## config.mk

```make
export PLATFORM = ihp-sg13g2
export DESIGN_NAME = uart_tx
export DESIGN_NICKNAME = d
export VERILOG_FILES = /design/src/rtl/uart_tx_pkg.sv /design/src/rtl/uart_baud_gen.sv /design/src/rtl/uart_tx.sv
export SDC_FILE = /design/constraint.sdc
export NUM_CORES = 1
export LEC_CHECK = 0
export BUFFER_PORTS_ARGS = -buffer_cell sg13g2_buf_2
export CAP_MARGIN = 20
export CORE_MARGIN = 20
export CORE_UTILIZATION = 59
export DETAILED_ROUTE_END_ITERATION = 10
export HOLD_SLACK_MARGIN = 0.1
export PLACE_DENSITY = 0.81
export SLEW_MARGIN = 20
export SYNTH_ARGS = -nofsm -noshare
export SYNTH_HDL_FRONTEND = slang
export SYNTH_HIERARCHICAL = 1
export SYNTH_SLANG_ARGS = --single-unit
```

## constraint.sdc

```tcl
create_clock -name sysclk -period 1.6 [get_ports sysclk]
set_input_delay 0.08 -clock sysclk [delete_from_list [all_inputs] [get_ports sysclk]]
set_output_delay 0.08 -clock sysclk [all_outputs]
set_load 0.005 [all_outputs]
```

## src/rtl/uart_tx_pkg.sv

```systemverilog
// uart_tx_pkg: defaults, FSM state encodings and frame constants shared by uart_tx and the future uart_rx.
package uart_tx_pkg;

    localparam int DEF_CLK_FREQ  = 125_000_000;
    localparam int DEF_BAUD_RATE = 115_200;
    localparam int DATA_BITS     = 8;

    localparam logic [2:0] ST_IDLE   = 3'd0;
    localparam logic [2:0] ST_START  = 3'd1;
    localparam logic [2:0] ST_DATA   = 3'd2;
    localparam logic [2:0] ST_PARITY = 3'd3;
    localparam logic [2:0] ST_STOP   = 3'd4;

    typedef enum logic [2:0] {
        IDLE   = ST_IDLE,
        START  = ST_START,
        DATA   = ST_DATA,
        PARITY = ST_PARITY,
        STOP   = ST_STOP
    } uart_state_e;

    function automatic int clks_per_bit(input int clk_freq, input int baud_rate);
        return clk_freq / baud_rate;
    endfunction

endpackage

```

## src/rtl/uart_baud_gen.sv

```systemverilog
// uart_baud_gen: counts 0..CLKS_PER_BIT-1 and flags the last cycle of each bit period.
module uart_baud_gen #(
    parameter int CLKS_PER_BIT = 1085
) (
    input  logic clk_i,
    input  logic rst_i,
    input  logic clr_i,
    input  logic preload_i,
    output logic bit_tick_o
);

    localparam int W = (CLKS_PER_BIT > 1) ? $clog2(CLKS_PER_BIT) : 1;
    localparam logic [W-1:0] LAST = W'(CLKS_PER_BIT - 1);
    // A receiver preloads half a bit so its ticks land mid-bit.
    localparam logic [W-1:0] HALF = W'(CLKS_PER_BIT / 2);

    logic [W-1:0] cnt_q, cnt_d;

    assign bit_tick_o = cnt_q == LAST;

    always_comb cnt_d = clr_i ? '0 : preload_i ? HALF : bit_tick_o ? '0 : cnt_q + 1'b1;

    always_ff @(posedge clk_i) cnt_q <= rst_i ? '0 : cnt_d;

endmodule

```

## src/rtl/uart_tx.sv

```systemverilog
// uart_tx: 8N1 UART transmitter with registered outputs.
// Define UART_TX_PARITY_EN to insert an even-parity bit (8E1).
module uart_tx
    import uart_tx_pkg::*;
#(
    parameter int CLK_FREQ  = DEF_CLK_FREQ,
    parameter int BAUD_RATE = DEF_BAUD_RATE
) (
    input  logic       sysclk,
    input  logic       rst,
    input  logic       tx_start,
    input  logic [7:0] tx_data,
    output logic       tx_serial,
    output logic       tx_busy,
    output logic       tx_done
);

    localparam int CLKS_PER_BIT = clks_per_bit(CLK_FREQ, BAUD_RATE);
    localparam logic [2:0] LAST_BIT = 3'(DATA_BITS - 1);

    uart_state_e state_q;
    logic [7:0]  shift_q;
    logic [2:0]  bit_q;
    logic        serial_q, busy_q, done_q, bit_tick;
`ifdef UART_TX_PARITY_EN
    logic        parity_q;
`endif

    uart_baud_gen #(.CLKS_PER_BIT(CLKS_PER_BIT)) u_baud (
        .clk_i      (sysclk),
        .rst_i      (rst),
        .clr_i      (state_q == IDLE),
        .preload_i  (1'b0),
        .bit_tick_o (bit_tick)
    );

    always_ff @(posedge sysclk) begin
        if (rst) begin
            state_q  <= IDLE;
            shift_q  <= '0;
            bit_q    <= '0;
            serial_q <= 1'b1;
            busy_q   <= 1'b0;
            done_q   <= 1'b0;
`ifdef UART_TX_PARITY_EN
            parity_q <= 1'b0;
`endif
        end else begin
            done_q <= 1'b0;
            case (state_q)
                IDLE: if (tx_start) begin
                    state_q  <= START;
                    shift_q  <= tx_data;
                    serial_q <= 1'b0;
                    busy_q   <= 1'b1;
`ifdef UART_TX_PARITY_EN
                    parity_q <= ^tx_data;
`endif
                end
                START: if (bit_tick) begin
                    state_q  <= DATA;
                    serial_q <= shift_q[0];
                    shift_q  <= shift_q >> 1;
                end
                DATA: if (bit_tick) begin
                    bit_q <= bit_q + 1'b1;
                    if (bit_q == LAST_BIT) begin
`ifdef UART_TX_PARITY_EN
                        state_q  <= PARITY;
                        serial_q <= parity_q;
`else
                        state_q  <= STOP;
                        serial_q <= 1'b1;
`endif
                    end else begin
                        serial_q <= shift_q[0];
                        shift_q  <= shift_q >> 1;
                    end
                end
`ifdef UART_TX_PARITY_EN
                PARITY: if (bit_tick) begin
                    state_q  <= STOP;
                    serial_q <= 1'b1;
                end
`endif
                STOP: if (bit_tick) begin
                    state_q <= IDLE;
                    busy_q  <= 1'b0;
                    done_q  <= 1'b1;
                end
                default: state_q <= IDLE;
            endcase
        end
    end

    assign tx_serial = serial_q;
    assign tx_busy   = busy_q;
    assign tx_done   = done_q;

endmodule

```

# Word level (Yosys, flattened, before mapping)
# Cells that the tools add are included.
# totals
reg_bits	28
input_bits	11
out_inout_bits	3
elab_cells	51
# op_classes
addsub	2
n_eq_ne	11
muxes	20
n_bitwise	1
reduce_logical	10
# ops
cell	n
$mux W8	4
$pmux W8 S3	1
$mux W3	5
$pmux W3 S4	1
$add A11 B1 Y11 const B	1
$eq A11 B11 Y1 const B	1
$reduce_and A5 Y1	2
$mux W1	7
$eq A3 B3 Y1 const B	2
$ne A2 B1 Y1 const B	3
$ne A2 B2 Y1 const B	3
$reduce_and A4 Y1	1
$add A3 B1 Y3 const B	1
$eq A3 B1 Y1 const B	1
$eq A3 B2 Y1 const B	1
$logic_not A3 Y1	1
$pmux W1 S3	1
$reduce_and A3 Y1	1
$reduce_bool A3 Y1	1
$reduce_or A3 Y1	1
$pmux W1 S2	1
$reduce_and A2 Y1	1
$reduce_bool A2 Y1	1
$reduce_or A2 Y1	1
$not A1 Y1	1

# Depth between registers and ports, before layout
# Gate-level depths: netlist of the first run.
# logic_depth
depth_word	4
mapped_depth	10
mapped_depth_nobuf	7

# Hierarchy
# The synthesis of the first run kept the hierarchy.
# modules_own_cells
module	n_inst	cells_per_inst	area_per_inst_um2	seq_area_each_um2
uart_tx	1	113	1964.9	832.8
uart_baud_gen	1	59	1007.0	538.9

# Least setup slack after synthesis of the first run
# No wires, ideal clock.
# synth_path
kind	reg2reg
start	reg u_baud.cnt_q[3]
end	reg serial_q (netlist: tx_serial)
setup_time_ns	0.119
t_arrival_ns	1.260
t_required_ns	1.481
path_slack_ns	0.220
stages_incl_launch_ff	11
path_buffers	3
synth_period_minus_slack_ns	1.380
cell_sequence	dfrbpq_1 and4_1 nand4_1 inv_1 buf_8 nor2b_2 mux2_1 buf_8 buf_8 nand4_1 a21o_1
# synth_via
elab_chain_cells	3
word_cells_on_any_way	4
classes_between	eq/ne: 3; reduce/logical: 1
# synth_lines
item	line_no	source
start, declared	uart_baud_gen.sv:17	logic [W-1:0] cnt_q, cnt_d;
start signal, assigned	uart_baud_gen.sv:23	always_ff @(posedge clk_i) cnt_q <= rst_i ? '0 : cnt_d;
$eq A11 B11 Y1 (*)	uart_baud_gen.sv:19	assign bit_tick_o = cnt_q == LAST;
net bit_tick	uart_tx.sv:24	logic serial_q, busy_q, done_q, bit_tick;
$ne A2 B1 Y1 (no source line)	-	
$reduce_and A4 Y1 (no source line) (*)	-	
end signal, assigned	uart_tx.sv:62	serial_q <= shift_q[0];
end signal, assigned	uart_tx.sv:76	serial_q <= shift_q[0];
end, declared	uart_tx.sv:24	
# The timed path passes the listed nets; every way through them passes the cells marked *.
# A chain may end at the register's enable or synchronous reset.

# Worst setup path after layout of the first run
# layout_path
start	reg u_baud.cnt_q[2]
end	reg shift_q[6]
# layout_via
elab_chain_cells	3
word_cells_on_any_way	4
classes_between	eq/ne: 3; reduce/logical: 1
# layout_lines
item	line_no	source
$eq A11 B11 Y1 (*)	uart_baud_gen.sv:19	
net bit_tick	uart_tx.sv:24	
$ne A2 B1 Y1 (no source line)	-	
$reduce_and A5 Y1 (no source line) (*)	-	
end signal, assigned	uart_tx.sv:53	shift_q <= tx_data;
end signal, assigned	uart_tx.sv:63	shift_q <= shift_q >> 1;
end signal, assigned	uart_tx.sv:77	shift_q <= shift_q >> 1;
end, declared	uart_tx.sv:22	logic [7:0] shift_q;
# Marked as above.

==> out/qor.csv, run 1 <==
metric,value,unit
io_pins,14,
yosys_register_bits,28,
rows,18,
r2r_start,u_baud/cnt_q[2],
yosys_warnings,4,
antenna_found_initial,0,
dr.first_iter.drc_count,69,
grt_pass1_vias,1265,
ys_seq_area_frac,0.462,
io_buffers,13,
worstMarginPinSlew,0.343,ns
dpl.hpwl,3650,um
max_slew_margin,0.863,
drc,0,
fp.dieW,111,um
clock-sinks,28,
rr_worst_depth,8,
ys_top_cells_by_area,"dfrbpq_1, and4_1, nand3_1",
cts_buffer_depth,2,
synth_ff_type,dfrbpq_1,
path_buf_inv,2,
die_area,0.0123,mm2
wire_per_inst,20.7,um
core_area,0.00480,mm2
synthCells,172,
cp_slowest_stage_delay,0.25,ns
syn_to_final_growth,10.0,%
grt_overflow_total,0,
hold_end,shift_q[7],
regArea,0.00137,mm2
wl_metal2,2550,um
final_nets,234,
vias_per_cell,5.75,
maxCapViolations,0,
wl_metal4,151,um
fin_tns_setup,0,ns
period_needed,1.48,ns
fmax,0.677,GHz
outcome,"complete, no violations",
multi_input_area,0.00134,mm2
cts-root-buf,buf_4,
grt_usage,0.0529,
powerDensity,408,mW/mm2
timing.critical_path.required,1.67,ns
synth_top_area_cell,dfrbpq_1,
hold_class,in -> reg,
netlist_area,0.00297,mm2
start_util,0.619,
finalClockSkew,0.00442,ns
finalCritPeriodShare,0.923,
postCtsResizedCells,0,
critPathMaxFanout,8,
crit_type,reg -> reg,
crit_family,simple AND/OR/NAND/NOR gates,
vias,1271,
drive_gt1_frac,0.131,
gp_congestion,0.485,
ir_drop,3.13,mV
r2r_slack,0.12,ns
fill_cells,247,
clkLatencyLatePin,0.19,ns
grt_pass1_wl,7330,um
setup.worst_path.start_class,flop,
cp.arrival,1.55,ns
metal3_length,1880,um
first_pass_iters,4,
setup_viol_count_final,0,
cts_max_level,2,
final_antenna_net_count,0,
die_h,111,um
slew_viol_final,0,
path_cells,and4_1 -> nand4_1 -> inv_1 -> nor2b_2 -> mux2_1 -> buf_1 -> and4_1 -> nor3_2,
numCtsBuffers,5,
syn_area_per_cell,17.3,um2
diodes,0,
grt_max_degree,9,
hp-start,tx_data[7],
taps,0,
final_core_util,0.681,
end_kind,flop,
synth_top_area_frac,0.462,
r2r-end,shift_q[6],
p_leak,0.105,uW
synth_cell_types,29,
clkTransAtPathRegs,0.05,ns
wirelength,4570,um
cts_tree,done,
drv_fanout,0,
critical-path-slowest-cell,dfrbpq_1,
crit_path_frequent_cell,and4_1,
finalHoldViolCount,0,
whs_path_depth,4,
[cell type report]
| type | instances | share of cell area |
|---|---|---|
| clock buffer | 5 | 0.0222 |
| inverter | 6 | 0.00999 |
| multi-input combinational | 125 | 0.411 |
| sequential | 28 | 0.420 |
| tie | 30 | 0.0666 |
| timing repair buffer | 27 | 0.0705 |
[cells in the mapped netlist, types with 2 or more instances]
library cell,instances
o21ai_1,11
xor2_1,8
nor2b_1,3
buf_8,3
nand4_1,6
dfrbpq_1,28
nor3_1,9
mux2_1,3
xnor2_1,7
buf_1,3
and2_1,2
a21oi_1,10
buf_2,2
buf_16,2
inv_1,6
and4_1,9
a22oi_1,2
a21o_1,3
nand2_1,10
nor3_2,7
nor2_1,16
tiehi,2
nand3_1,14
[logic make-up after synthesis]
family / count (synthesis) / share of synthesized area
simple gates: 80 / 0.272
flops: 28 / 0.462
compound gates: 27 / 0.0891
buf+inv: 16 / 0.0788
xor+xnor: 15 / 0.0733
mux: 3 / 0.0183
other cells: 3 / 0.00733
[where the power goes]
group	total, uW	switching (uW)	internal [uW]
Clock	253	137	116
Sequential	987	13.6	973
Combinational	95.2	54.0	41.3
[registers in the layout, indices dropped and copies added, names as in the netlist]
name	cells
tx_serial	1
shift_q	8
u_baud/cnt_q	11
tx_busy	1
bit_q	3
tx_done	1
state_q	3
[placed cells by master, fill, tap and decap left out, types with 3 or more instances in the layout]
cell      synthesis  final
nor2b_1           3      3
buf_2             2     14
a21oi_1          10     10
nand3_1          14     14
nand4_1           6      6
nor3_2            7      7
nand2_1          10     10
xnor2_1           7      7
mux2_1            3      3
inv_1             6      6
and4_1            9      9
buf_4             0      5
o21ai_1          11     11
xor2_1            8      8
nor2_1           16     16
nor3_1            9      9
buf_1             3     12
tiehi             2     28
a21o_1            3      3
dfrbpq_1         28     28
[routing by layer]
metal   global-route usage  share of wire
Metal2               0.144           0.56
Metal3              0.0745           0.41
Metal4             0.00277          0.033
Metal5                   0              0
[worst max path at each step]
stage / from / end / slack (ns) / cells past startpoint
floorplan: u_baud/cnt_q[3] / tx_serial / 0.22 / 10
global placement: u_baud/cnt_q[3] / tx_serial / 0.24 / 8
detailed placement: u_baud/cnt_q[3] / shift_q[6] / 0.11 / 8
CTS: u_baud/cnt_q[3] / tx_serial / 0.11 / 8
global route: u_baud/cnt_q[3] / shift_q[6] / -0.02 / 8
finish: u_baud/cnt_q[2] / shift_q[6] / 0.12 / 8
[worst reg2reg max path, stage by stage, from the launching register on]
cell	delay, ns
dfrbpq_1	0.25
and4_1	0.19
nand4_1	0.19
inv_1	0.10
nor2b_2	0.13
mux2_1	0.12
buf_1	0.15
and4_1	0.19
nor3_2	0.04
[stage by stage]
| step | instance area (um2) | std cells | setup slack [ns] | hold slack, ns | total power (uW) |
|---|---|---|---|---|---|
| final | 3270 | 221 | 0.123 | 0.139 | 1340 |
| after global routing | 3270 | 221 | -0.0170 | 0.139 | 1380 |
| after CTS | 3260 | 219 | 0.105 | 0.132 | 1340 |
| after detailed placement | 3170 | 213 | 0.111 | 0.264 | 1090 |
| after global placement | 3170 | 213 | 0.244 | 0.268 | 1080 |
| after floorplan | 3170 | 199 | 0.220 | 0.212 | 1070 |
[repair_timing]
action / in CTS / in global routing
setup buffers: 0 / 2
hold buffers: 1 / 0
endpoints found under the hold margin: 1 / 0
setup endpoints to repair: 0 / 9
No activity file was read; power rests on OpenSTA's default activity.
==> inputs of run 2 (changes only) <==
- CTS_CLUSTER_DIAMETER: unset -> 100
- PLACE_DENSITY: 0.81 -> unset
- PLACE_DENSITY_LB_ADDON: unset -> 0.2
==> out/qor.csv, run 2 (synthesis results as in run 1) <==
metric,value,unit
outcome,"complete, no violations",
cts_buffer_depth,2,
ir_drop,2.90,mV
hold_class,in -> reg,
rows,18,
final_core_util,0.684,
crit_path_frequent_cell,a21o_1,
crit_family,simple AND/OR/NAND/NOR gates,
dr.first_iter.drc_count,70,
vias,1218,
whs,0.171,ns
post_dp_cell_area,0.00316,mm2
core_area,0.00480,mm2
cts_tree,done,
max_slew_margin,0.876,
cts_max_level,2,
io_buffers,13,
rsz0062_at_grt,false,
gp_congestion,0.469,
layout_common_cells,"dfrbpq_1, tiehi, nor2_1, nand3_1",
vias_per_cell,5.49,
path_buf_inv,2,
reg.largest.list,"u_baud/cnt_q: 11 flops, shift_q: 8 flops",
end_kind,flop,
critPathMaxFanout,6,
drv_fanout,0,
total_power,1340,uW
critical-path-slowest-cell,dfrbpq_1,
dpl.hpwl,3310,um
io_pins,14,
grt_pass1_wl,7220,um
finalClockSkew,0.00618,ns
syn_to_final_growth,10.5,%
die_area,0.0123,mm2
clock-sinks,28,
numCtsBuffers,5,
largest_register_ffs,11,
powerDensity,407,mW/mm2
slew_viol_final,0,
crit_type,reg -> reg,
drc,0,
antenna_found_initial,0,
grt_usage,0.0527,
finalHoldViolCount,0,
clkLatencyLatePin,0.20,ns
wirelength,4240,um
die_h,111,um
drive_gt1_frac,0.126,
wire_per_inst,19.1,um
p_leak,0.106,uW
design_area,0.00328,mm2
grt_overflow_total,0,
fmax,0.683,GHz
timing.critical_path.required,1.68,ns
period_needed,1.46,ns
setup_viol_count_final,0,
worstMarginPinSlew,0.311,ns
start_util,0.619,
diodes,0,
maxCapViolations,0,
path_cells,and4_1 -> nand4_1 -> inv_1 -> nor2b_2 -> mux2_1 -> buf_1 -> a21o_1 -> a21o_1,
regMostFlops,u_baud/cnt_q,
grt_max_degree,9,
first_pass_iters,4,
finalCritPeriodShare,0.915,
cts-root-buf,buf_4,
cp.arrival,1.54,ns
cp_slowest_stage_delay,0.23,ns
final_nets,235,
fin_tns_setup,0,ns
clkTransAtPathRegs,0.05,ns
grt_pass1_vias,1253,
setup.worst_path.start_class,flop,
fp.dieW,111,um
taps,0,
final_antenna_net_count,0,
==> run 2: path summary, 6_finish.rpt <==
kind,startpoint,end,slack (ns),cells past startpoint
setup / recovery,u_baud/cnt_q[3],tx_serial,0.14,8
hold / removal,tx_data[7],shift_q[7],0.17,4
setup reg to reg,u_baud/cnt_q[3],tx_serial,0.14,8
hold reg to reg,shift_q[2],shift_q[2],0.31,2
==> run 2: layout make-up <==
class / instances / area, um2
fill: 249 / 1520
sequential: 28 / 1370
inverter: 6 / 32.7
timing repair buffer: 28 / 245
clock buffer: 5 / 72.6
tie: 30 / 218
multi-input combinational: 125 / 1340
==> run 2: timing repair <==
item,CTS,global route
endpoints found under the hold margin,6,0
setup buffers,0,2
hold buffers,2,0
resized for setup,0,0
setup endpoints to repair,0,1
==> run 2: metal layers <==
metal	vias up	GRT usage	wire length, um
Metal1	698	-	-
Metal2	494	0.146	2450
Metal3	26	0.0739	1680
Metal4	0	0.00119	103
Metal5	-	0	0
==> run 2: through the flow <==
step	std cells	setup WS, ns
6_report	222	0.136
2_1_floorplan	199	0.220
4_1_cts	220	0.103
5_1_grt	222	0.0289
3_3_place_gp	213	0.215
3_5_place_dp	213	0.121
==> run 2: tightest hold or removal path, stage by stage <==
cell and delay (ns):
buf_2 0.06, nand2b_1 0.04, a21oi_1 0.05, mux2_1 0.11
==> run 2: where the power goes <==
part           internal, uW  total (uW)  switching (uW)
clock network           116         255             139
registers               973         986            13.1
logic                  42.5        94.3            51.7
total                  1130        1340             204
==> inputs of run 3 (changes only) <==
- CORE_UTILIZATION: 59 -> 61
- CTS_BUF_LIST: unset -> sg13g2_buf_4 sg13g2_buf_8
==> out/qor.csv, run 3 (synthesis results as in run 1) <==
metric,value,unit
post-place-cells,215,
largest_register_ffs,11,
grt_pass1_vias,1248,
reg.largest.list,"u_baud/cnt_q: 11 flops, shift_q: 8 flops",
post_dp_cell_area,0.00318,mm2
slew_viol_final,0,
final_antenna_net_count,0,
wl_metal4,144,um
timing.critical_path.required,1.67,ns
layout_commonest_cell,tiehi,
cts_tree,done,
wirelength,4540,um
design_area,0.00331,mm2
critPathMaxFanout,7,
metal3_length,1810,um
layout_common_cells,"tiehi, dfrbpq_1, nor2_1",
drc,0,
numCtsBuffers,5,
vias_per_cell,5.68,
outcome,"complete, no violations",
p_leak,0.0860,uW
die_area,0.0121,mm2
cts_max_level,2,
core_area,0.00447,mm2
rr_worst_depth,8,
final_nets,237,
grt_overflow_total,0,
critical-path-slowest-cell,dfrbpq_1,
grt_max_degree,9,
finalCritPeriodShare,0.918,
diodes,0,
clkLatencyLatePin,0.20,ns
syn_to_final_growth,11.2,%
netSwitchingFraction,0.156,
maxCapViolations,0,
powerDensity,406,mW/mm2
regMostFlops,u_baud/cnt_q,
whs_path_depth,4,
taps,0,
netSwitchingPower,209,uW
path_buf_inv,2,
cp_slowest_stage_delay,0.23,ns
clkPwrFrac,0.193,
worstMarginPinSlew,0.327,ns
wire_per_inst,20.3,um
rsz0062_at_grt,false,
end_kind,flop,
fmax,0.681,GHz
ir_drop,5.84,mV
setup.worst_path.start_class,flop,
fp.dieW,110,um
crit_family,simple AND/OR/NAND/NOR gates,
clkTransAtPathRegs,0.05,ns
grt_pass1_wl,7340,um
path_cells,and4_1 -> nand4_1 -> inv_1 -> nor2b_2 -> mux2_2 -> buf_1 -> a21o_1 -> a21o_1,
gp_congestion,0.484,
max_slew_margin,0.870,
seqPwrFrac,0.736,
start_util,0.665,
hold_class,in -> reg,
io_pins,14,
dr.first_iter.drc_count,115,
cts_buffer_depth,2,
first_pass_iters,4,
crit_type,reg -> reg,
finalHoldViolCount,0,
finalClockSkew,0.00927,ns
fin_tns_setup,0,ns
die_h,110,um
p_int,1130,uW
cts-root-buf,buf_4,
power_frac_comb,0.072,
path_depth,8,
setup_viol_count_final,0,
vias,1272,
io_buffers,13,
drive_gt1_frac,0.143,
dpl.hpwl,3570,um
wl_metal2,2590,um
rows,17,
grt_usage,0.0533,
antenna_found_initial,0,
cp.arrival,1.54,ns
period_needed,1.47,ns
stdcell_count,224,
crit_path_frequent_cell,a21o_1,
clock-sinks,28,
drv_fanout,0,
## run 3: cell types whose count changed in the layout (fill, tap and decap cells not counted), sizes merged
cell,delta
buf,+2
## run 3: tightest hold or removal path, delay by kind of cell
family                 cells  cell delay (ns)
AND/OR/NAND/NOR            1             0.04
AO/OA/AOI/OAI              1             0.03
buffers and inverters      1             0.06
multiplexers               1             0.10
## run 3: cell type report
type | count | area (um2)
fill | 213 | 1170
inverter | 6 | 32.7
timing repair buffer | 30 | 261
sequential | 28 | 1380
tie | 30 | 218
clock buffer | 5 | 72.6
multi-input combinational | 125 | 1350
## run 3: stage by stage
step	utilization	hold WS [ns]	worst slack [ns]	total power, uW
after floorplan	-	0.212	0.220	1070
after global placement	0.711	0.252	0.209	1090
after detailed placement	0.711	0.261	0.0817	1090
after CTS	0.731	0.102	0.0548	1340
after global routing	0.739	0.148	0.00702	1380
final	0.739	0.152	0.131	1340
## run 3: path summary, 6_finish.rpt
check                                  end  slack (ns)            start
worst max-delay path             tx_serial        0.13  u_baud/cnt_q[4]
worst min-delay path            shift_q[7]        0.15       tx_data[7]
worst max register to register   tx_serial        0.13  u_baud/cnt_q[4]
worst min register to register  shift_q[0]        0.31       shift_q[0]
## run 3: what timing repair did
action,CTS,global route
setup endpoints to repair,0,7
resized for setup,0,3
hold endpoints to repair,3,1
hold buffers,1,1
setup buffers,0,2
## run 3: routing by layer
metal / track usage / vias to the layer above / part of all wire
Metal1: - / 698 / -
Metal2: 0.146 / 541 / 0.57
Metal3: 0.0765 / 33 / 0.40
Metal4: 0 / 0 / 0.032
Metal5: 0 / - / 0
## run 3: power by group through the flow
stage                     Sequential, uW  Combinational (uW)  Clock (uW)
after floorplan                      995                78.7           0
after global placement               998                88.4           0
after detailed placement             999                91.1           0
after CTS                            986                93.0         265
after global routing                 988                 108         285
final                                987                96.4         259
